File: src/rtl/demux_scan_seq.sv
// demux_scan_seq
//   Sequencer that drives the data bit and channel select of a 1-to-4 demux.
//   On start it latches din/mode/dwell.
//   It then walks s through channels 0..3, holding each channel for dwell+1 clocks.
//   Mode 0 runs a single sweep; mode 1 repeats sweeps until stop is seen.
//   d is forced to 0 whenever no sweep is active.
// Ports
//   clk, rst_n   : clock, async active-low reset
//   start        : sweep request (only honoured in IDLE)
//   mode         : 0 one-shot, 1 continuous (latched with start)
//   stop         : continuous only; finish at end of current channel dwell
//   din          : data bit to route (latched with start)
//   dwell        : cycles per channel minus 1 (latched with start)
//   d, s         : data bit and channel select to the demux
//   busy         : high during DWELL
//   done         : one-cycle pulse in FINISH
//   ch_strobe    : one-cycle pulse on the first cycle of each channel
module demux_scan_seq #(
  parameter int DIV_W = 8
) (
  input  logic             clk,
  input  logic             rst_n,
  input  logic             start,
  input  logic             mode,
  input  logic             stop,
  input  logic             din,
  input  logic [DIV_W-1:0] dwell,
  output logic             d,
  output logic [1:0]       s,
  output logic             busy,
  output logic             done,
  output logic             ch_strobe
);

  typedef enum logic [1:0] {IDLE, DWELL, FINISH} state_t;

  state_t           r_state, w_next;
  logic             r_din, r_mode, r_pend, r_strb;
  logic [DIV_W-1:0] r_dwell, r_cnt;
  logic [1:0]       r_s;
  logic             w_end, w_stop, w_last;

  // Compare before increment, so dwell = 2^DIV_W-1 never overflows the counter.
  assign w_end  = (r_cnt == r_dwell);
  // A stop arriving on the final cycle of a channel still ends that channel.
  assign w_stop = r_mode & (r_pend | stop);
  assign w_last = w_end & (w_stop | (~r_mode & (r_s == 2'b11)));

  // State register
  always_ff @(posedge clk or negedge rst_n) begin
    if (!rst_n) r_state <= IDLE;
    else        r_state <= w_next;
  end

  // Next-state logic
  always_comb begin
    w_next = r_state;
    case (r_state)
      IDLE:    if (start) w_next = DWELL;
      DWELL:   if (w_last) w_next = FINISH;
      FINISH:  w_next = IDLE;
      default: w_next = IDLE;
    endcase
  end

  // Datapath: latched inputs, dwell counter, channel select, strobe
  always_ff @(posedge clk or negedge rst_n) begin
    if (!rst_n) begin
      r_din   <= 1'b0;
      r_mode  <= 1'b0;
      r_dwell <= '0;
      r_cnt   <= '0;
      r_s     <= 2'b00;
      r_pend  <= 1'b0;
      r_strb  <= 1'b0;
    end else begin
      case (r_state)
        IDLE: begin
          // Clearing here lets start win over a simultaneous stop.
          r_pend <= 1'b0;
          r_strb <= 1'b0;
          if (start) begin
            r_din   <= din;
            r_mode  <= mode;
            r_dwell <= dwell;
            r_cnt   <= '0;
            r_s     <= 2'b00;
            r_strb  <= 1'b1;
          end
        end
        DWELL: begin
          if (stop) r_pend <= 1'b1;
          r_strb <= 1'b0;
          if (!w_end) begin
            r_cnt <= r_cnt + 1'b1;
          end else if (!w_last) begin
            // In continuous mode, 11 wraps naturally to 00.
            r_s    <= r_s + 2'b01;
            r_cnt  <= '0;
            r_strb <= 1'b1;
          end
        end
        default: r_strb <= 1'b0;
      endcase
    end
  end

  // Output decode of registered state; no combinational input paths.
  always_comb begin
    busy      = (r_state == DWELL);
    done      = (r_state == FINISH);
    d         = busy & r_din;
    s         = r_s;
    ch_strobe = r_strb;
  end

endmodule

File: config.mk
export PLATFORM = ihp-sg13g2
export DESIGN_NAME = demux_scan_seq
export DESIGN_NICKNAME = d
export VERILOG_FILES = /design/src/rtl/demux_scan_seq.sv
export SDC_FILE = /design/constraint.sdc
export NUM_CORES = 1
export LEC_CHECK = 0
export BUFFER_PORTS_ARGS = -buffer_cell sg13g2_buf_2
export CORE_AREA = 24 24 92 95
export DETAILED_ROUTE_END_ITERATION = 10
export DIE_AREA = 0 0 116 119
export GPL_TIMING_DRIVEN = 0
export PLACE_DENSITY_LB_ADDON = 0.15
export SYNTH_ARGS = -nofsm -noshare
export SYNTH_HDL_FRONTEND = slang
export SYNTH_SLANG_ARGS = --single-unit
export TNS_END_PERCENT = 30
File: constraint.sdc
create_clock -name clk -period 0.96 [get_ports clk]
set_input_delay 0 -clock clk [delete_from_list [all_inputs] [get_ports clk]]
set_output_delay 0 -clock clk [all_outputs]
set_load 0.01 [all_outputs]
==> metrics.md, run 1 <==
| Metric | Value |
|---|---|
| Grt total ovfl | 0 |
| Worst EP required | 1060 ps |
| Capture point of the worst reg-to-reg path | s[0]$_DFFE_PN0P_ |
| Placeable Area | 4600 sq um |
| First drt pass iteration count | 4 |
| Post-DP HPWL | 3030 um |
| Die Area | 13,800 sq um |
| Skew final | 9.50 ps |
| CTS buffer count | 5 |
| R2r worst-path depth | 6 |
| Crit path arrival time | 1240 ps |
| Largest family of logic cells by synthesized area | simple AND/OR/NAND/NOR gates |
| Pre-CTS WS | -250 ps |
| Status | finished with violations |
| IO Port Bufs | 19 |
| Worst stage delay on the critical path | 200 ps |
| Post-Route Utilization | 64.6% |
| Reg-to-reg slack, setup | -180 ps |
| Period utilization | 119% |
| Fin worst setup slack | -184 ps |
| Starting Density | 47.8% |
| Number of well taps | 0 |
| XOR/XNOR share of the synthesized area | 5.28% |
| Net Count, Synth | 134 |
| GRT Resource Usage Total | 4.42% |
| Max-fanout violation count | 0 |
| Area Growth Syn to Fin | 35.1% |
| Longest Clk Path Bufs | 2 |
| Die height | 119 um |
| HP Class | input port to register |
| Clk pin slew, worst setup/hold paths | 70 ps |
| Distinct cells, synth | 20 |
| Critical path's top delay family | simple AND/OR/NAND/NOR gates |
| CTS Root Cell | buf_2 |
| WL per Instance | 23.8 um |
| Hold path start | start |
| Ys Warns | 1 |
| Final instance area | 2970 sq um |
| Gp weighted congestion | 0.494 |
| Worst Max-Slew Pin Slew | 224 ps |
| Critical Path Start | r_dwell[4]$_DFFE_PN0P_ |
| Worst skew pair latency | 200 ps |
| Clock Sink Count | 24 |
| ANT nets after route | 0 |
| Worst hold endpoint | s[0]$_DFFE_PN0P_ |
| Leakage | 124 nW |
| Nets@finish | 202 |
| Register area | 1200 sq um |
| Routed Wire Length | 4470 um |
| IO Pins | 20 |
| Fmax | 874 MHz |
| CTS H-tree depth | 2 |
| Critical path capture point type | register |
| CP Launch Type | register |
| Overall power | 0.00411 W |
| Final setup viols | 12 |
| DRC | 0 |
| Max Cap Viol | 0 |
| Setup TNS | -1720 ps |
| WS Path Type | register to register |
| Global-route wire length before repair | 6730 um |
| VDD IR max | 9530 uV |
| RSZ-0062 raised after global routing | true |
| Fin. Hold Viols | 0 |
| Share of layout cells above drive strength 1 | 28.7% |
| Failing checks | setup timing |
| Vias in the first global route | 1,111 |
| Routed vias | 1,090 |
| Time the worst path needs with I/O delays and setup | 1140 ps |
| Syn Area/Cell | 18.3 sq um |
| Max FO, Critical Path | 3 |
| Post-synthesis simple-gate area fraction | 18.6% |
| Power Density | 1380 nW/um^2 |
| Vias per cell | 5.80 |
| Diode count | 0 |
| Sequential share of the synthesized area | 53.4% |
| Final slew viol count | 0 |
| Mapped cell area | 2200 sq um |
| Buf/Inv on CP | 1 |
| Post-synthesis compound-gate area fraction | 9.07% |
| Rel. slew slack | 91.1% |
| WHS Path Cells | 3 |
| Width of the chip | 116 um |
| Initial antenna violation count | 0 |
| Initial DRC Count | 79 |
| Fillers | 232 |
| Worst path slowest cell | dfrbpq_2 |
| Mux contribution to synthesized area | 9.89% |
| Synth Register Bits | 24 |
| Largest net degree at the start of global routing | 9 |
| Reg2reg start | r_dwell[4]$_DFFE_PN0P_ |
| Crit-path cells | xor2_1 -> nor4_2 -> buf_2 -> nand3_1 -> nand2b_1 -> mux2_1 |
| CTS tree | built |
| Multi-input logic area | 958 sq um |
| Post-Synthesis Cells | 120 |
| Row count | 18 |
| Area after DPL | 2440 sq um |
-- final cells by class --
| class | count | area share, % |
|---|---|---|
| sequential | 24 | 40.2 |
| buffer | 3 | 1.83 |
| clock buffer | 7 | 2.01 |
| inverter | 11 | 2.38 |
| multi-input combinational | 82 | 32.2 |
| timing repair buffer | 61 | 21.4 |
-- per-stage QoR --
| step | instances | hold slack [ps] |
|---|---|---|
| floorplan | 120 | 97.0 |
| global placement | 139 | 190 |
| detailed placement | 147 | 194 |
| CTS | 180 | 43.2 |
| global route | 188 | 50.8 |
| finish | 188 | 48.7 |
-- where the power goes --
part	switching [W]	internal, W
registers	0.000191	0.00196
clock network	0.000203	0.000127
logic	0.000761	0.000866
total	0.00115	0.00295
-- logic make-up (layout without fill, tap and decap cells) --
group / after synthesis / in the layout
simple gates: 41 / 41
flops: 24 / 24
compound gates: 21 / 21
buf+inv: 14 / 82
mux: 12 / 12
xor+xnor: 8 / 8
-- worst min-delay path: cells and delay by family --
kind | cells | cell delay (ps)
muxes | 1 | 100
buffers and inverters | 1 | 60
AOI/OAI and AO/OA | 1 | 60
-- registers in the layout, summed over array words and instances (netlist names) --
register   count
r_cnt          8
r_dwell        8
r_state        2
s              2
ch_strobe      1
r_din          1
r_mode         1
r_pend         1
-- per-layer routing --
layer   routed length, um  global-route usage, %  vias up  part of all wire, %
Metal2               2570                   11.9      482                   58
Metal3               1780                   6.43       34                   40
Metal5                  0                      0        -                    0
Metal1                  -                      -      574                    -
Metal4                114                  0.103        0                  2.6
-- cell usage in the layout, fill, tap and decap left out, types with 2 or more instances in the layout --
cell type / n
nand4_1: 2
and3_1: 5
inv_4: 2
dfrbpq_2: 11
nor3_1: 8
nand2_2: 3
mux2_1: 12
nor4_2: 2
dlygate4sd3_1: 11
and4_1: 2
inv_1: 9
nor2_1: 5
xor2_1: 8
buf_2: 29
nand3_1: 7
buf_1: 26
nand2_1: 3
a21oi_1: 4
dfrbpq_1: 13
buf_8: 5
o21ai_1: 15
-- worst max-delay path by stage --
stage / end / depth (start not counted) / slack [ps]
after CTS: s[0]$_DFFE_PN0P_ / 6 / -130
after global placement: r_cnt[0]$_DFFE_PN0P_ / 5 / -150
final: s[0]$_DFFE_PN0P_ / 6 / -180
after global routing: s[0]$_DFFE_PN0P_ / 6 / -260
after floorplan: s[0]$_DFFE_PN0P_ / 5 / -40
after detailed placement: r_cnt[6]$_DFFE_PN0P_ / 6 / -250
-- cells in the mapped netlist --
master | instances | area, sq um
and3_1 | 5 | 63.5
nor3_1 | 8 | 72.6
dfrbpq_1 | 24 | 1180
inv_1 | 11 | 59.9
and4_1 | 2 | 29.0
nor2_1 | 6 | 43.5
xor2_1 | 8 | 116
nor4_1 | 1 | 10.9
mux2_1 | 12 | 218
nand2b_1 | 1 | 9.07
nand3_1 | 7 | 63.5
a21oi_2 | 1 | 14.5
nor4_2 | 2 | 43.5
a21o_1 | 1 | 12.7
buf_1 | 3 | 21.8
and2_1 | 1 | 9.07
nand4_1 | 2 | 21.8
o21ai_1 | 15 | 136
a21oi_1 | 4 | 36.3
nand2_1 | 6 | 43.5
-- timing repair --
action | in CTS | in global routing
pin swaps | 8 | 2
gates resized for setup | 21 | 8
setup buffers | 15 | 8
hold buffers | 11 | 0
endpoints found under the hold margin | 11 | 0
endpoints found under the setup margin | 19 | 20
Note: power is estimated with default switching activity, not from simulation.
==> run 2: changes to the inputs <==
==> constraint.sdc (replaced) <==
create_clock -name clk -period 0.9 [get_ports clk]
set_input_delay 0 -clock clk [delete_from_list [all_inputs] [get_ports clk]]
set_output_delay 0 -clock clk [all_outputs]
set_load 0.01 [all_outputs]
==> metrics.md, run 2 (synthesis results as in run 1) <==
| Metric | Value |
|---|---|
| Vias per cell | 5.60 (-3.4%) |
| IO Pins | 20 (unchanged) |
| GRT Resource Usage Total | 4.55% (+0.12 points) |
| Power Density | 1480 nW/um^2 (+7.3%) |
| Commonest non-fill, non-tap cell in the layout | buf_2 |
| Initial DRC Count | 50 (-37%) |
| Die height | 119 um (unchanged) |
| Capture point of the worst reg-to-reg path | s[0]$_DFFE_PN0P_ |
| CP Launch Type | register |
| Leakage | 121 nW (-2.2%) |
| Max-fanout violation count | 0 (unchanged) |
| Worst skew pair latency | 200 ps (about the same) |
| Top Registers | r_cnt (8), r_dwell (8) |
| VDD IR max | 8510 uV (-11%) |
| ANT nets after route | 0 (unchanged) |
| WS Path Type | register to register |
| Period utilization | 126% (+7.0 points) |
| Largest net degree at the start of global routing | 9 (unchanged) |
| Number of well taps | 0 (unchanged) |
| Crit path arrival time | 1230 ps (about the same) |
| Starting Density | 47.8% (unchanged) |
| Die Area | 13,800 sq um (unchanged) |
| RSZ-0062 raised after global routing | true |
| Final slew viol count | 0 (unchanged) |
| CTS H-tree depth | 2 (unchanged) |
| Width of the chip | 116 um (unchanged) |
| CTS tree | built |
| Pre-CTS WS | -309 ps (-59.5 ps) |
| GR Metal3 Demand/Resource | 6.64% (+0.20 points) |
| Global-route wire length before repair | 6880 um (+2.2%) |
| Fmax | 881 MHz (+0.77%) |
| Worst EP required | 1000 ps (-60 ps) |
| WL per Instance | 24.5 um (+3.1%) |
| Longest Clk Path Bufs | 2 (unchanged) |
| Clk pin slew, worst setup/hold paths | 70 ps (about the same) |
| Critical Path Start | r_dwell[5]$_DFFE_PN0P_ |
| Fin. Hold Viols | 0 (unchanged) |
| WHS Path Cells | 3 (unchanged) |
| Worst hold endpoint | s[0]$_DFFE_PN0P_ |
| Clock Sink Count | 24 (unchanged) |
| Most frequent cells in the layout | 28 x buf_2, 27 x buf_1, 15 x o21ai_1 |
| Share of layout cells above drive strength 1 | 28.6% (-0.15 points) |
| Fin worst setup slack | -235 ps (-51.3 ps) |
| Global route hottest layer | Metal2 |
| R2r worst-path depth | 6 (unchanged) |
| Reg-to-reg slack, setup | -240 ps (-50 ps) |
| Rel. slew slack | 90.9% (-0.13 points) |
| Critical path capture point type | register |
| Time the worst path needs with I/O delays and setup | 1140 ps (-8.73 ps) |
| Final setup viols | 13 (+1) |
| IO Port Bufs | 19 (unchanged) |
| Hold path start | start |
| Max FO, Critical Path | 2 (-1) |
| Skew final | 7.76 ps (-1.74 ps) |
| Post-Route Utilization | 65.4% (+0.87 points) |
| Grt total ovfl | 0 (unchanged) |
| Hold_ws | 51.8 ps (+3.12 ps) |
| Reg2reg start | r_dwell[5]$_DFFE_PN0P_ |
| Nets@finish | 203 (+0.50%) |
| Post-DP HPWL | 3040 um (+0.29%) |
| First drt pass iteration count | 4 (unchanged) |
| Gp weighted congestion | 0.494 (unchanged) |
| Routed vias | 1,059 (-2.8%) |
| Failing checks | setup timing |
| Vias in the first global route | 1,086 (-2.3%) |
| Setup TNS | -2360 ps (-639 ps) |
| Area Growth Syn to Fin | 36.9% |
| HP Class | input port to register |
| Routed Wire Length | 4630 um (+3.6%) |
| DRC | 0 (unchanged) |
| Placeable Area | 4600 sq um (unchanged) |
| Status | finished with violations |
| GR Util Metal4 | 0.0690% (-0.034 points) |
| Metal2 global-route usage | 12.3% (+0.34 points) |
| Worst Max-Slew Pin Slew | 228 ps (+3.29 ps) |
| Diode count | 0 (unchanged) |
| CTS Root Cell | buf_2 |
| CTS buffer count | 5 (unchanged) |
| Initial antenna violation count | 0 (unchanged) |
| Max Cap Viol | 0 (unchanged) |
| Row count | 18 (unchanged) |
==> run 2: changes by cell type in the layout (fill, tap and decap cells not counted) <==
| cell | previous run | this run |
|---|---|---|
| buf_2 | 29 | 28 |
| buf_1 | 26 | 27 |
| buf_16 | 0 | 1 |
| inv_4 | 2 | 1 |
| inv_2 | 0 | 1 |
==> run 2: routing by layer <==
| layer | vias up | wire, um | part of all wire [%] |
|---|---|---|---|
| Metal3 | 23 | 1750 | 38 |
| Metal5 | - | 1 | 0.022 |
| Metal4 | 4 | 111 | 2.4 |
| Metal1 | 578 | - | - |
| Metal2 | 454 | 2770 | 60 |
==> run 2: metrics by stage <==
| step | power [W] | area (sq um) | instances |
|---|---|---|---|
| 2_1_floorplan | 0.00320 | 2210 | 120 |
| 3_3_place_gp | 0.00348 | 2380 | 139 |
| 3_5_place_dp | 0.00357 | 2440 | 147 |
| 4_1_cts | 0.00421 | 2880 | 180 |
| 5_1_grt | 0.00472 | 3010 | 189 |
| 6_report | 0.00447 | 3010 | 189 |
==> run 2: area by class of cell <==
type | instances | area (sq um)
Timing Repair Buffer | 62 | 679
Inverter | 11 | 67.1
Buffer | 3 | 54.4
Clock buffer | 7 | 59.9
Sequential cell | 24 | 1200
Fill cell | 234 | 1590
Multi-Input combinational cell | 82 | 958
==> run 2: where the power goes <==
part | switching, W | internal [W]
clock network | 0.000217 | 0.000136
logic | 0.000841 | 0.000976
registers | 0.000205 | 0.00209
total | 0.00126 | 0.00320
==> run 2: critical path, cell delays in order (launching register included) <==
cell and delay (ps):
dfrbpq_2 200, xor2_1 120, nor4_2 200, buf_2 140, nand3_1 90, nand2b_1 130
mux2_1 150
==> run 2: worst max-delay path by stage <==
stage / endpoint / slack [ps] / cells past startpoint
after floorplan: s[0]$_DFFE_PN0P_ / -100 / 5
after global placement: r_cnt[0]$_DFFE_PN0P_ / -210 / 5
after detailed placement: r_cnt[0]$_DFFE_PN0P_ / -310 / 6
after CTS: s[0]$_DFFE_PN0P_ / -180 / 6
after global routing: r_cnt[7]$_DFFE_PN0P_ / -300 / 7
final: s[0]$_DFFE_PN0P_ / -240 / 6
==> run 2: repair_timing <==
action                                  4_1_cts  5_1_grt
hold buffers                                 11        0
endpoints found under the setup margin       22       22
hold endpoints to repair                     11        0
pin swaps                                     8        5
resized for setup                            19        9
setup buffers                                15        9
